### config.mk
export PLATFORM = ihp-sg13g2
export DESIGN_NAME = lcd_spi_decoder
export DESIGN_NICKNAME = d
export VERILOG_FILES = /design/src/rtl/lcd_spi_pkg.sv /design/src/rtl/lcd_spi_sync.sv /design/src/rtl/lcd_spi_decoder.sv
export SDC_FILE = /design/constraint.sdc
export NUM_CORES = 1
export LEC_CHECK = 0
export BUFFER_PORTS_ARGS = -buffer_cell sg13g2_buf_2
export CORE_MARGIN = 35
export CORE_UTILIZATION = 50
export DETAILED_ROUTE_END_ITERATION = 10
export PLACE_DENSITY = 0.85
export SYNTH_ARGS = -nofsm -noshare
export SYNTH_HDL_FRONTEND = slang
export SYNTH_HIERARCHICAL = 1
export SYNTH_SLANG_ARGS = --single-unit
### constraint.sdc
create_clock -name CLK -period 1.4 [get_ports CLK]
set_clock_uncertainty 0.05 [all_clocks]
set_input_delay 0.28 -clock CLK [delete_from_list [all_inputs] [get_ports CLK]]
set_output_delay 0.28 -clock CLK [all_outputs]
set_load 0.01 [all_outputs]
### src/rtl/lcd_spi_pkg.sv
// Shared definitions for the LCD SPI bus: FSM encoding, command opcodes and
// the synchronized bus bit layout used by the receive-side decoder.
package lcd_spi_pkg;

    // Receive FSM: IDLE while CS is high, SHIFT while collecting bits.
    typedef enum logic {
        ST_IDLE  = 1'b0,
        ST_SHIFT = 1'b1
    } lcd_spi_state_e;

    // Command opcodes shared with the init/pixel master.
    localparam logic [7:0] CMD_NOP   = 8'h00;
    localparam logic [7:0] CMD_CASET = 8'h2A;
    localparam logic [7:0] CMD_RASET = 8'h2B;
    localparam logic [7:0] CMD_RAMWR = 8'h2C;

    // Parameter index width; 14 bits covers a 12800-byte pixel burst.
    localparam int IDX_W_DEF = 14;

    // Bit positions of the bus signals inside the synchronized vector.
    localparam int BUS_W    = 5;
    localparam int BUS_SCL  = 0;
    localparam int BUS_MOSI = 1;
    localparam int BUS_CS   = 2;
    localparam int BUS_DC   = 3;
    localparam int BUS_RST  = 4;

    // Idle bus levels loaded into the synchronizer on reset: CS and panel
    // reset deasserted (high), SCL/MOSI/DC low. Loading idle levels keeps a
    // system reset from looking like a panel reset or a chip select.
    localparam logic [BUS_W-1:0] BUS_IDLE = 5'b10100;

endpackage

### src/rtl/lcd_spi_sync.sv
// N-bit multi-flop synchronizer with a rising-edge detector on one bit.
// The edge is taken from the last synchronized stage and one extra delay
// flop, so rise_o is aligned with q_o (data sampled with the same edge).
module lcd_spi_sync #(
    parameter int             N           = 5,
    parameter int             SYNC_STAGES = 2,
    parameter logic [N-1:0]   RST_VAL     = '0,
    parameter int             RISE_BIT    = 0
) (
    input  logic         clk_i,
    input  logic         rst_n_i,
    input  logic [N-1:0] d_i,
    output logic [N-1:0] q_o,
    output logic         rise_o
);

    // Fewer than two stages is not a safe synchronizer; clamp to two.
    localparam int DEPTH = (SYNC_STAGES < 2) ? 2 : SYNC_STAGES;

    logic [DEPTH-1:0][N-1:0] stage_q;
    logic                    prev_q;

    // Synchronizer chain plus the delayed copy of the edge-detect bit.
    always_ff @(posedge clk_i) begin
        if (!rst_n_i) begin
            stage_q <= {DEPTH{RST_VAL}};
            prev_q  <= RST_VAL[RISE_BIT];
        end else begin
            stage_q[0] <= d_i;
            for (int i = 1; i < DEPTH; i++) begin
                stage_q[i] <= stage_q[i-1];
            end
            prev_q <= stage_q[DEPTH-1][RISE_BIT];
        end
    end

    assign q_o    = stage_q[DEPTH-1];
    assign rise_o = stage_q[DEPTH-1][RISE_BIT] & ~prev_q;

endmodule

### src/rtl/lcd_spi_decoder.sv
// Passive receive-side decoder for the 4-wire LCD SPI bus. Oversamples the
// bus on CLK, reassembles MSB-first bytes, classifies them via DC and tracks
// the active command and the parameter index within it. Never drives the bus.
module lcd_spi_decoder
    import lcd_spi_pkg::*;
#(
    parameter int SYNC_STAGES = 2,
    parameter int IDX_W       = IDX_W_DEF
) (
    input  logic             CLK,
    input  logic             RST_N,
    input  logic             SCL,
    input  logic             MOSI,
    input  logic             CS,
    input  logic             DC,
    input  logic             LCD_RST,
    output logic             BYTE_VALID,
    output logic [7:0]       BYTE_DATA,
    output logic             BYTE_IS_CMD,
    output logic [7:0]       CUR_CMD,
    output logic [IDX_W-1:0] PARAM_IDX,
    output logic             FRAG_ERR,
    output logic             PANEL_RST_SEEN
);

    // ------------------------------------------------------------------
    // Bus synchronization
    // ------------------------------------------------------------------
    logic [BUS_W-1:0] bus_raw;
    logic [BUS_W-1:0] bus_s;
    logic             scl_rise;

    assign bus_raw[BUS_SCL]  = SCL;
    assign bus_raw[BUS_MOSI] = MOSI;
    assign bus_raw[BUS_CS]   = CS;
    assign bus_raw[BUS_DC]   = DC;
    assign bus_raw[BUS_RST]  = LCD_RST;

    lcd_spi_sync #(
        .N           (BUS_W),
        .SYNC_STAGES (SYNC_STAGES),
        .RST_VAL     (BUS_IDLE),
        .RISE_BIT    (BUS_SCL)
    ) u_sync (
        .clk_i   (CLK),
        .rst_n_i (RST_N),
        .d_i     (bus_raw),
        .q_o     (bus_s),
        .rise_o  (scl_rise)
    );

    logic mosi_s, cs_s, dc_s, lcd_rst_s;
    assign mosi_s    = bus_s[BUS_MOSI];
    assign cs_s      = bus_s[BUS_CS];
    assign dc_s      = bus_s[BUS_DC];
    assign lcd_rst_s = bus_s[BUS_RST];

    // ------------------------------------------------------------------
    // State
    // ------------------------------------------------------------------
    lcd_spi_state_e   state_q;
    logic [2:0]       bit_cnt_q;
    logic [6:0]       shreg_q;
    logic             byte_valid_q;
    logic [7:0]       byte_data_q;
    logic             byte_is_cmd_q;
    logic [7:0]       cur_cmd_q;
    logic [IDX_W-1:0] param_idx_q;
    logic             first_param_q;
    logic             frag_err_q;
    logic             rst_seen_q;

    // ------------------------------------------------------------------
    // Next-value helpers
    // ------------------------------------------------------------------
    logic             byte_done;
    logic [7:0]       new_byte;
    logic [IDX_W-1:0] param_idx_d;

    // A byte completes on the 8th SCL rise while collecting, even if CS
    // rises in the same synchronized sample.
    assign byte_done = (state_q == ST_SHIFT) && scl_rise && (bit_cnt_q == 3'd7);
    assign new_byte  = {shreg_q, mosi_s};

    // Parameter index: first parameter after a command is 0, then count up
    // and saturate at all-ones rather than wrapping.
    always_comb begin
        param_idx_d = param_idx_q;
        if (first_param_q) begin
            param_idx_d = '0;
        end else if (!(&param_idx_q)) begin
            param_idx_d = param_idx_q + IDX_W'(1);
        end
    end

    // Receive FSM, byte assembly, command tracking and status flags.
    always_ff @(posedge CLK) begin
        if (!RST_N) begin
            state_q       <= ST_IDLE;
            bit_cnt_q     <= '0;
            shreg_q       <= '0;
            byte_valid_q  <= 1'b0;
            byte_data_q   <= '0;
            byte_is_cmd_q <= 1'b0;
            cur_cmd_q     <= CMD_NOP;
            param_idx_q   <= '0;
            first_param_q <= 1'b1;
            frag_err_q    <= 1'b0;
            rst_seen_q    <= 1'b0;
        end else begin
            byte_valid_q <= 1'b0;
            frag_err_q   <= 1'b0;

            if (!lcd_rst_s) begin
                // Panel reset overrides everything: drop partial bits and
                // forget the active command; no byte or error this cycle.
                state_q       <= ST_IDLE;
                bit_cnt_q     <= '0;
                shreg_q       <= '0;
                cur_cmd_q     <= CMD_NOP;
                param_idx_q   <= '0;
                first_param_q <= 1'b1;
                rst_seen_q    <= 1'b1;
            end else begin
                if (byte_done) begin
                    byte_valid_q  <= 1'b1;
                    byte_data_q   <= new_byte;
                    byte_is_cmd_q <= ~dc_s;
                    if (!dc_s) begin
                        cur_cmd_q     <= new_byte;
                        param_idx_q   <= '0;
                        first_param_q <= 1'b1;
                    end else begin
                        param_idx_q   <= param_idx_d;
                        first_param_q <= 1'b0;
                    end
                end

                case (state_q)
                    ST_IDLE: begin
                        if (!cs_s) begin
                            state_q   <= ST_SHIFT;
                            bit_cnt_q <= '0;
                        end
                    end
                    ST_SHIFT: begin
                        if (cs_s) begin
                            // Frame ended; a nonzero count means bits were
                            // left over, unless this very sample finished
                            // the byte.
                            state_q   <= ST_IDLE;
                            bit_cnt_q <= '0;
                            shreg_q   <= '0;
                            if (!byte_done && (bit_cnt_q != 3'd0)) begin
                                frag_err_q <= 1'b1;
                            end
                        end else if (scl_rise) begin
                            // Count wraps 7 -> 0 on byte completion, so
                            // multi-byte frames continue seamlessly.
                            shreg_q   <= {shreg_q[5:0], mosi_s};
                            bit_cnt_q <= bit_cnt_q + 3'd1;
                        end
                    end
                    default: begin
                        state_q   <= ST_IDLE;
                        bit_cnt_q <= '0;
                    end
                endcase
            end
        end
    end

    assign BYTE_VALID     = byte_valid_q;
    assign BYTE_DATA      = byte_data_q;
    assign BYTE_IS_CMD    = byte_is_cmd_q;
    assign CUR_CMD        = cur_cmd_q;
    assign PARAM_IDX      = param_idx_q;
    assign FRAG_ERR       = frag_err_q;
    assign PANEL_RST_SEEN = rst_seen_q;

endmodule

# == Word level (Yosys, flattened, before mapping) ==
# Index checks and enable logic that the tools add are counted.
# op_classes
reduce_logical,14
eq_ne,4
n_bitwise,4
n_addsub,2
n_mux,13
# op_table
op,n
$mux W14,3
$add A14 B1 Y14 const B,1
$mux W7,2
$reduce_and A14 Y1,1
$reduce_and A2 Y1,6
$mux W3,3
$pmux W3 S2,1
$mux W1,4
$reduce_and A4 Y1,1
$add A3 B1 Y3 const B,1
$eq A3 B3 Y1 const B,1
$logic_and A1 B1 Y1,3
$ne A3 B2 Y1 const B,1
$ne A3 B3 Y1 const B,1
$not A1 Y1,3
$reduce_bool A3 Y1,1
$ne A2 B2 Y1 const B,1
$reduce_bool A2 Y1,1
$and A1 B1 Y1,1
$logic_not A1 Y1,1
# word_totals
elab_cells,51
input_bits,7
out_inout_bits,34
ff_bits,57

# == Depth between registers and ports, before layout ==
# Gate-level depths: netlist of run 1.
# depth
word_depth,7
depth_mapped,7
mapped_depth_nobuf,5

# == Modules after synthesis ==
# The synthesis of run 1 kept the hierarchy.
# by_module_without_submodules
module,seq_area_each_um2,area_each_um2,instances,cells_per_inst
lcd_spi_decoder,2253.5,4241.8,1,260
lcd_spi_sync,538.9,714.9,1,30

# == Worst setup path before layout of run 1 ==
# No wires, ideal clock.
# synth_path
kind,register to register
start,reg u_sync.stage_q (netlist bit u_sync/q_o[0])
end,reg param_idx_q[11] (netlist: PARAM_IDX[11])
path_stages_with_launch,7
path_buffers,1
required_ns,1.212
arrival_time_ns,1.198
setup_slack_ns,0.014
setup_time_ns,0.138
period_less_slack_ns,1.386
cell_sequence,dfrbpq_1 -> nor2b_1 -> nand4_1 -> buf_1 -> nor4_2 -> nand4_1 -> a221oi_1
# synth_between
elab_chain_cells,4
# synth_rtl
item,line,rtl
"start, declared",lcd_spi_sync.sv:20,logic [DEPTH-1:0][N-1:0] stage_q;
"start signal, assigned",lcd_spi_sync.sv:26,stage_q <= {DEPTH{RST_VAL}};
"start signal, assigned by index",lcd_spi_sync.sv:31,stage_q[i] <= stage_q[i-1];
$and A1 B1 Y1,lcd_spi_sync.sv:38,assign rise_o = stage_q[DEPTH-1][RISE_BIT] & ~prev_q;
named net scl_rise,lcd_spi_decoder.sv:31,logic scl_rise;
$logic_and A1 B1 Y1 (2 in a row),lcd_spi_decoder.sv:82,assign byte_done = (state_q == ST_SHIFT) && scl_rise && (bit_cnt_q == 3'd7);
$reduce_and A2 Y1 (no line),--,
"end signal, assigned",lcd_spi_decoder.sv:134,param_idx_q <= param_idx_d;
"end, declared",lcd_spi_decoder.sv:68,logic [IDX_W-1:0] param_idx_q;
# The timed path passes the listed nets, and every way through them passes these cells.
# A chain may end at the register's enable or synchronous reset.

# == Worst setup path in the final report of run 1 ==
# layout_path
start,reg u_sync.stage_q (netlist bit u_sync/q_o[0])
end,reg param_idx_q[10] (netlist: PARAM_IDX[10])
# Same word-level chain as after synthesis.

==> summary.txt, run 1 <==
Routing
  • Post-detailed-route count of antenna-violating nets: 0
  • Pre-Repair DR Iteration Count: 4
  • Number of DRC violations after detailed-routing iteration 0: 171
  • DRC viols: 0
  • Wire length per cell: 23.3 um
  • Total via count after detailed routing: 2507
  • Post-detailed-route via-to-cell ratio: 5.75
  • Detailed Route WL: 10200 um

CTS
  • Clock sink count: 57
  • Clock latency on the worst-skew pair: 0.33 ns
  • Clock Pin Slew Worst Setup and Hold Paths: 0.03 ns
  • Max H-tree Level: 4
  • TritonCTS clock tree: done
  • Clock root buffer: sg13g2_buf_4
  • Maximum buffer depth of the clock tree: 2
  • Inserted Clock Buffers: 17

Global route
  • Maximum number of pins on one net before global-route repair: 17
  • Overflow left after global routing: 0
  • Via count of the first global-routing pass: 2439
  • Number of antenna violations at the first check in global routing: 0
  • First-pass GRT wire length: 15300 um
  • Global-route usage over all layers: 4.76%

Final layout
  • Fill count: 448
  • Final layout net count: 438
  • Post-route non-filler standard cell count: 436
  • Share of post-route cells with drive strength above 1: 15.4%
  • Combined area of the multi-input logic cells: 1960 sq um
  • Sequential cell area: 2790 sq um
  • Antenna cells: 0
  • P&R area growth vs syn: 28.3%

Outcome
  • Violated checks: fanout limit
  • Run status: complete, but fails checks

Timing
  • Slew at the pin closest to its max-slew limit: 0.331 ns
  • Post-route clock period utilization: 95.8%
  • Total negative slack for setup checks: 0 ns
  • Final number of hold-violating endpoints: 0
  • Setup violations, final: 0
  • Final min period: 1.34 ns
  • Final max-slew violation count: 0
  • Max-fanout violation count: 1
  • Max-Slew Margin vs Limit: 86.8%
  • Achievable clock frequency: 745 MHz

Die
  • Tap Count: 0
  • Floorplan die area: 28700 sq um
  • Number of placed I/O pins: 41
  • Die extent in x: 169 um
  • Core Region: 9390 sq um
  • Starting density of the core: 52.7%
  • # rows: 25
  • Vertical die dimension: 169 um

Setup path
  • Critical Setup Path Class: flip-flop to flip-flop
  • Crit start category: flip-flop
  • Capturing element type of the critical path: flip-flop
  • Destination of the worst register-to-register timing path: PARAM_IDX[10]
  • Critical R2R Launch: u_sync/q_o[0]
  • Maximum fanout encountered on the critical timing path: 6
  • Arrival time worst endpoint: 1.50 ns
  • Required arrival time at the worst endpoint: 1.56 ns
  • Depth of the worst register-to-register path: 7
  • Setup slack, reg-to-reg: 0.06 ns

Place
  • Count of buffers from port buffering: 40
  • Cells after DPL: 405
  • Routability congestion estimate from global placement: 0.481
  • Post-detail-place hpwl: 7900 um

Min path
  • Hold path startpoint: SCL
  • Hold Path Sink: u_sync/stage_q[0]
  • Worst hold-check path type: input pin to flip-flop
  • Hold Crit Depth: 2

Pwr
  • Static Leak: 224 nW
  • Power density over cell area: 572 nW/um^2
  • Peak supply drop: 5.84 mV

Logic synthesis
  • Average size of a mapped cell: 17.1 sq um
  • Mapped Cells: 289
  • Summed instance area of the synthesized netlist: 4950 sq um
  • Total of warnings raised by yosys: 4

Run
  • Max-cap violations: 0
-- per-layer routing --
| layer | track usage, % | wire (um) |
|---|---|---|
| Metal2 | 12.2 | 5360 |
| Metal3 | 7.30 | 4280 |
| Metal4 | 0.0307 | 522 |
| Metal5 | 0 | 0 |
-- how the worst max path moves through the flow --
stage,start,cells after the start,to,slack [ns]
2_1_floorplan,u_sync/q_o[0],6,PARAM_IDX[11],0.02
3_3_place_gp,u_sync/q_o[0],6,PARAM_IDX[5],0.05
3_5_place_dp,u_sync/q_o[0],7,CUR_CMD[5],-0.02
4_1_cts,u_sync/q_o[0],6,PARAM_IDX[5],0.01
5_1_grt,u_sync/q_o[0],7,PARAM_IDX[10],-0.01
6_report,u_sync/q_o[0],7,PARAM_IDX[10],0.06
-- metrics by stage --
step | power [mW] | setup slack, ns | hold WS, ns | area (sq um) | util (%)
after floorplan | 2.28 | 0.0243 | 0.199 | 5350 | -
after global placement | 2.29 | 0.0547 | 0.201 | 5850 | 62.3
after detailed placement | 2.30 | -0.0175 | 0.201 | 5850 | 62.3
after CTS | 3.65 | 0.0122 | 0.0405 | 6290 | 67.0
after global routing | 3.73 | -0.0104 | 0.0241 | 6350 | 67.6
final | 3.63 | 0.0581 | 0.0559 | 6350 | 67.6
-- where the power goes --
group          internal [mW]  switching, mW  total, mW
combinational         0.0201         0.0503     0.0704
sequential              2.21        0.00601       2.21
clock                  0.873          0.475       1.35
-- critical path, cell delays in order (launching register included) --
cell,delay [ns]
sg13g2_dfrbpq_1,0.18
sg13g2_nor2b_2,0.11
sg13g2_nand4_1,0.16
sg13g2_buf_1,0.12
sg13g2_nor2_1,0.12
sg13g2_buf_1,0.20
sg13g2_a221oi_1,0.15
sg13g2_mux2_1,0.14
-- placed cells by master, fill, tap and decap left out, types with 2 or more instances in the layout --
cell,n
sg13g2_nand2_1,35
sg13g2_nor2b_2,2
sg13g2_and4_1,5
sg13g2_nor4_1,9
sg13g2_tiehi,57
sg13g2_nor3_2,2
sg13g2_mux2_1,3
sg13g2_buf_4,2
sg13g2_nand2b_1,15
sg13g2_inv_1,17
sg13g2_a21oi_1,29
sg13g2_nor2_1,20
sg13g2_nand3_1,16
sg13g2_a221oi_1,6
sg13g2_nor2b_1,3
sg13g2_a22oi_1,8
sg13g2_o21ai_1,6
sg13g2_nor3_1,9
sg13g2_buf_8,16
sg13g2_dfrbpq_1,57
sg13g2_buf_2,44
sg13g2_nand3b_1,2
sg13g2_a21o_1,5
sg13g2_and2_1,12
sg13g2_nand4_1,12
sg13g2_buf_1,39
-- final cells by class --
type / count / area share, %
Clock buffer: 17 / 6.17
Clock inverter: 7 / 0.600
Inverter: 10 / 0.857
Multi-Input combinational cell: 204 / 30.9
Sequential cell: 57 / 44.0
Tie cell: 57 / 6.51
Timing Repair Buffer: 84 / 11.0
-- flip-flops by register name, summed over array words and instances, names as in the netlist --
signal / count
state_q: 1
u_sync/prev_q: 1
CUR_CMD: 8
PANEL_RST_SEEN: 1
PARAM_IDX: 14
first_param_q: 1
FRAG_ERR: 1
bit_cnt_q: 3
u_sync/q_o: 5
BYTE_DATA: 8
shreg_q: 7
BYTE_VALID: 1
BYTE_IS_CMD: 1
u_sync/stage_q: 5
-- what timing repair did --
item                       in CTS  in global routing
setup endpoints to repair       4                 25
pin swaps                       3                  3
resized for setup               0                  5
hold buffers                    0                  0
setup buffers                   2                  5
Note: power is estimated with default switching activity, not from simulation.
==> inputs of run 2 (changes only) <==
- CAP_MARGIN: not set -> 5
- HOLD_SLACK_MARGIN: not set -> 0.12
==> run 2 against run 1 <==
Against the previous run:
- the flow still finishes with violations (fanout limit)
- global-route usage barely moved
- hold slack better by 0.15 ns
- sequential power is essentially flat
- die area unchanged
==> summary.txt, run 2 (synthesized netlist as in run 1, its figures left out) <==
Die
  • Number of placed I/O pins: 41
  • Starting density of the core: 52.7%
  • Die extent in x: 169 um
  • Floorplan die area: 28700 sq um
  • Vertical die dimension: 169 um
  • Tap Count: 0
  • # rows: 25
  • Core Region: 9390 sq um

Routing
  • Detailed Route WL: 10200 um
  • Post-detailed-route count of antenna-violating nets: 0
  • Length of routed wiring on Metal2: 5470 um
  • Post-detailed-route via-to-cell ratio: 5.72
  • DRC viols: 0
  • Total via count after detailed routing: 2540
  • Pre-Repair DR Iteration Count: 4
  • Metal4 wire length: 509 um
  • Number of DRC violations after detailed-routing iteration 0: 156
  • Routed length on Metal3: 4250 um
  • Wire length per cell: 23.0 um

CTS
  • Clock sink count: 57
  • Clock root buffer: sg13g2_buf_4
  • Maximum buffer depth of the clock tree: 2
  • Max H-tree Level: 4
  • TritonCTS clock tree: done
  • Clock Pin Slew Worst Setup and Hold Paths: 0.03 ns
  • Clock latency on the worst-skew pair: 0.33 ns
  • Inserted Clock Buffers: 17

Final layout
  • Fill count: 437
  • P&R area growth vs syn: 30.9%
  • Flip-flop count of the largest register, all copies and words added: 14
  • Final layout net count: 446
  • Fraction of the core area covered by cells at the end of the flow: 69.0%
  • Antenna cells: 0
  • Share of post-route cells with drive strength above 1: 15.1%
  • Post-route non-filler standard cell count: 444
  • Commonest cells after routing, fill and taps aside: sg13g2_dfrbpq_1 (57), sg13g2_tiehi (57), sg13g2_buf_2 (44)

Pwr
  • Static Leak: 219 nW
  • Peak supply drop: 5.84 mV
  • Sum of internal, switching and leakage power: 3.65 mW
  • Power density over cell area: 563 nW/um^2

Global route
  • First-pass GRT wire length: 15400 um
  • Number of antenna violations at the first check in global routing: 0
  • Global-route usage over all layers: 4.77%
  • Overflow left after global routing: 0
  • Via count of the first global-routing pass: 2466
  • Maximum number of pins on one net before global-route repair: 17

Timing
  • Max-fanout violation count: 1
  • Slew at the pin closest to its max-slew limit: 0.330 ns
  • Final min period: 1.35 ns
  • Least setup slack across all paths after layout: 0.0492 ns
  • Achievable clock frequency: 740 MHz
  • Post-route clock period utilization: 96.5%
  • Final number of hold-violating endpoints: 0
  • Final max-slew violation count: 0
  • Max-Slew Margin vs Limit: 86.8%
  • Setup violations, final: 0

Setup path
  • Longest individual stage delay on the worst path: 0.34 ns
  • Arrival time worst endpoint: 1.49 ns
  • Cell repeated most along the worst path: sg13g2_buf_1
  • Crit path max-delay cell type: sg13g2_dlygate4sd3_1
  • Maximum fanout encountered on the critical timing path: 8
  • Sequence of cells on the critical path: dlygate4sd3_1 -> buf_2 -> nand2_1 -> buf_1 -> buf_1 -> buf_1 -> a21oi_1
  • Critical Setup Path Class: input pin to flip-flop
  • Required arrival time at the worst endpoint: 1.54 ns
  • Crit start category: input pin
  • Capturing element type of the critical path: flip-flop

Place
  • Cells after DPL: 405
  • Worst slack at placement: -0.0175 ns
  • Count of buffers from port buffering: 40
  • Routability congestion estimate from global placement: 0.481
  • Post-detail-place hpwl: 7900 um

Outcome
  • Run status: complete, but fails checks
  • Violated checks: fanout limit

Min path
  • Worst hold-check path type: flip-flop to flip-flop

Run
  • Max-cap violations: 0
-- run 2: final timing paths --
kind                startpoint       endpoint  slack [ns]  depth (start not counted)
max                      RST_N     CUR_CMD[6]        0.05                          7
max reg2reg      u_sync/q_o[0]  PARAM_IDX[10]        0.07                          7
min reg2reg  u_sync/stage_q[3]  u_sync/q_o[3]        0.21                          1
min          u_sync/stage_q[3]  u_sync/q_o[3]        0.21                          1
-- run 2: through the flow --
stage	instance area, sq um	hold WS, ns	setup TNS [ns]
finish	6480	0.211	0
global route	6480	0.212	-0.0104
CTS	6420	0.210	0
detailed placement	5850	0.201	-0.0345
global placement	5850	0.201	0
floorplan	5350	0.199	0
-- run 2: area by class of cell --
| class | count | area [sq um] | area share, % |
|---|---|---|---|
| Clock buffer | 17 | 392 | 6.05 |
| Clock inverter | 7 | 38.1 | 0.588 |
| Inverter | 10 | 54.4 | 0.840 |
| Multi-Input combinational cell | 204 | 1960 | 30.3 |
| Sequential cell | 57 | 2790 | 43.1 |
| Tie cell | 57 | 414 | 6.38 |
| Timing Repair Buffer | 92 | 827 | 12.8 |
-- run 2: timing repair --
item	4_1_cts	5_1_grt
endpoints found under the setup margin	4	25
endpoints found under the hold margin	7	0
resized for setup	0	5
setup buffers	2	5
pin swaps	3	3
hold buffers	8	0
-- run 2: report_power, final --
part           internal [mW]  switching [mW]
Clock                  0.874           0.479
Combinational         0.0320          0.0516
Sequential              2.20         0.00605
Total                   3.11           0.536
-- run 2: layer usage --
metal   GRT usage [%]  share of wire (%)
Metal5              0                  0
Metal4         0.0921                5.0
Metal3           7.20                 42
Metal2           12.4                 53
-- run 2: critical path, delay by kind of cell --
kind	cells	cell delay [ns]
AOI/OAI and AO/OA	1	0.11
buffers and inverters	5	0.97
and+or+nand+nor	1	0.13
==> inputs of run 3 (changes only) <==
- PLACE_DENSITY: 0.85 -> not set
- PLACE_DENSITY_LB_ADDON: not set -> 0.12
- SYNTH_HIERARCHICAL: 1 -> not set
==> run 3 against run 2 <==
Against the previous run:
- combinational power fell by 13%
- register-to-register slack better by 0.04 ns
- the flow still finishes with violations (fanout limit)
- cell area shrank 5.7%
- hold slack worse by 0.0017 ns
- highest routed layer is now Metal5
==> summary.txt, run 3 <==
Outcome
  • Run status: complete, but fails checks
  • Violated checks: fanout limit

CTS
  • Max H-tree Level: 4
  • Clock sink count: 57
  • Maximum buffer depth of the clock tree: 2
  • Inserted Clock Buffers: 17
  • Clock root buffer: sg13g2_buf_4
  • TritonCTS clock tree: done
  • Number of setup buffers added after CTS: 0
  • Clock latency on the worst-skew pair: 0.33 ns
  • CTS-repair resized insts: 0
  • Clock Pin Slew Worst Setup and Hold Paths: 0.03 ns

Final layout
  • Flip-flop count of the largest register, all copies and words added: 14
  • Commonest cells after routing, fill and taps aside: sg13g2_dfrbpq_1 (57), sg13g2_tiehi (57), sg13g2_buf_2 (42)
  • Final layout net count: 401
  • Fraction of the core area covered by cells at the end of the flow: 66.4%
  • Share of post-route cells with drive strength above 1: 16.3%
  • Antenna cells: 0
  • P&R area growth vs syn: 27.8%
  • Post-Layout Inst Area: 6110 sq um

Timing
  • Achievable clock frequency: 776 MHz
  • Slew at the pin closest to its max-slew limit: 0.284 ns
  • RSZ-0062 raised after global routing: no
  • Final max-slew violation count: 0
  • Total negative slack for setup checks: 0 ns
  • Final min period: 1.29 ns
  • Tightest hold margin: 0.209 ns
  • Setup violations, final: 0
  • Post-route clock period utilization: 92.0%
  • Max-Slew Margin vs Limit: 88.7%
  • Max-fanout violation count: 1
  • Final number of hold-violating endpoints: 0

Routing
  • Post-detailed-route via-to-cell ratio: 5.15
  • Number of DRC violations after detailed-routing iteration 0: 58
  • Post-detailed-route count of antenna-violating nets: 0
  • Routed length on Metal3: 3870 um
  • Total via count after detailed routing: 2056
  • DRC viols: 0
  • Wire length per cell: 21.1 um
  • Detailed Route WL: 8410 um
  • Length of routed wiring on Metal2: 4430 um
  • Pre-Repair DR Iteration Count: 4
  • Metal4 wire length: 106 um

Place
  • Count of buffers from port buffering: 40
  • Instance area after placement: 5590 sq um
  • Post-detail-place hpwl: 6390 um
  • Routability congestion estimate from global placement: 0.494

Setup path
  • Depth of the worst register-to-register path: 6
  • Maximum fanout encountered on the critical timing path: 8
  • Destination of the worst register-to-register timing path: CUR_CMD[6]
  • Capturing element type of the critical path: flip-flop
  • First element of the critical path: bit_cnt_q[0]
  • Crit start category: flip-flop
  • Critical R2R Launch: bit_cnt_q[0]
  • Setup slack, reg-to-reg: 0.11 ns
  • Arrival time worst endpoint: 1.45 ns
  • Critical Setup Path Class: flip-flop to flip-flop
  • Worst setup path endpoint: CUR_CMD[6]
  • Required arrival time at the worst endpoint: 1.56 ns

Die
  • Die extent in x: 168 um
  • Core Region: 9210 sq um
  • Floorplan die area: 28200 sq um
  • Tap Count: 0
  • Number of placed I/O pins: 41
  • # rows: 25
  • Vertical die dimension: 168 um
  • Starting density of the core: 52.0%

Logic synthesis
  • Share of Yosys cell area claimed by the top area cell type: 58.4%
  • Number of flip-flops and latches in the synthesized netlist: 57
  • Total of warnings raised by yosys: 1
  • Prevailing post-synth register cell: sg13g2_dfrbpq_1
  • Average size of a mapped cell: 18.3 sq um
  • Most frequent cell after synthesis: sg13g2_dfrbpq_1
  • Summed instance area of the synthesized netlist: 4780 sq um
  • Number of distinct library cells after synthesis: 31
  • Share of synthesized area occupied by flip-flops and latches: 58.4%
  • Top cells by area, synth: sg13g2_dfrbpq_1 (58%), sg13g2_and2_1 (4.4%), sg13g2_a21oi_1 (4.0%)
  • Yosys top cell by area: sg13g2_dfrbpq_1
  • Mapped Cells: 262
  • Commonest cells post-synth: sg13g2_dfrbpq_1 (57), sg13g2_and2_1 (23), sg13g2_a21oi_1 (21), sg13g2_nand2_1 (18), sg13g2_o21ai_1 (17)

Pwr
  • Clock group share of total power: 37.1%
  • Peak supply drop: 4.85 mV
  • Static Leak: 228 nW
  • P_int: 3.11 mW
  • Sum of internal, switching and leakage power: 3.63 mW
  • Share of total power consumed by net switching: 14.4%
  • Combinational Power Share: 2.0%
  • Power density over cell area: 594 nW/um^2
  • Net load switching power: 523 uW
  • Sequential fraction of design power: 60.9%

Global route
  • Number of antenna violations at the first check in global routing: 0
  • First-pass GRT wire length: 13200 um
  • Via count of the first global-routing pass: 2106
  • Global-route usage over all layers: 4.18%
  • Maximum number of pins on one net before global-route repair: 17
  • Overflow left after global routing: 0

Min path
  • Worst hold-check path type: flip-flop to flip-flop
  • Hold path startpoint: u_sync.stage_q[1]

Run
  • Max-cap violations: 0
## run 3: repair_timing
| action | 4_1_cts | 5_1_grt |
|---|---|---|
| hold endpoints to repair | 6 | 0 |
| setup endpoints to repair | 0 | 0 |
| hold buffers | 6 | 0 |
## run 3: cells by family (layout without fill, tap and decap cells)
| family | count (synthesis) | in the layout | synth area share, % |
|---|---|---|---|
| AO/OA/AOI/OAI | 51 | 51 | 10.5 |
| buffers and inverters | 24 | 105 | 4.29 |
| flip-flops | 57 | 57 | 58.4 |
| multiplexers | 10 | 10 | 3.79 |
| other | 1 | 57 | 0.152 |
| AND/OR/NAND/NOR | 119 | 119 | 22.9 |
## run 3: how the worst min path moves through the flow
stage	endpoint	slack [ns]	cells past startpoint
2_1_floorplan	u_sync.q_o[0]	0.20	1
3_3_place_gp	u_sync.q_o[1]	0.20	1
3_5_place_dp	u_sync.q_o[1]	0.20	1
4_1_cts	u_sync.q_o[1]	0.21	1
5_1_grt	u_sync.q_o[1]	0.22	1
6_report	u_sync.q_o[1]	0.21	1
## run 3: per-stage QoR
stage	setup slack, ns	instances
after floorplan	0.212	318
after global placement	0.138	369
after detailed placement	0.133	369
after CTS	0.125	399
after global routing	0.0191	399
final	0.112	399
## run 3: area by class of cell
| type | instances | area, sq um |
|---|---|---|
| fill | 453 | 3090 |
| sequential | 57 | 2790 |
| multi-input combinational | 180 | 1780 |
| timing repair buffer | 70 | 639 |
| tie | 57 | 414 |
| clock buffer | 17 | 392 |
| inverter | 11 | 59.9 |
| clock inverter | 7 | 38.1 |
## run 3: worst max-delay path, stage by stage (launching register included)
cell             delay, ns
sg13g2_dfrbpq_1       0.21
sg13g2_nand3b_1       0.18
sg13g2_or2_1          0.22
sg13g2_buf_2          0.14
sg13g2_buf_1          0.15
sg13g2_o21ai_1        0.13
sg13g2_a21oi_1        0.08
## run 3: routing by layer
| metal | track usage [%] | share of wire [%] | vias to the layer above |
|---|---|---|---|
| Metal5 | 0 | 0.012 | - |
| Metal4 | 0 | 1.3 | 2 |
| Metal2 | 10.1 | 53 | 858 |
| Metal3 | 6.90 | 46 | 29 |
| Metal1 | - | - | 1167 |
## run 3: power by group through the flow
stage	clock (mW)	sequential [mW]	combinational, mW
finish	1.35	2.21	0.0727
global route	1.46	2.21	0.0821
global placement	0	2.23	0.0599
detailed placement	0	2.23	0.0609
CTS	1.38	2.21	0.0711
floorplan	0	2.23	0.0475
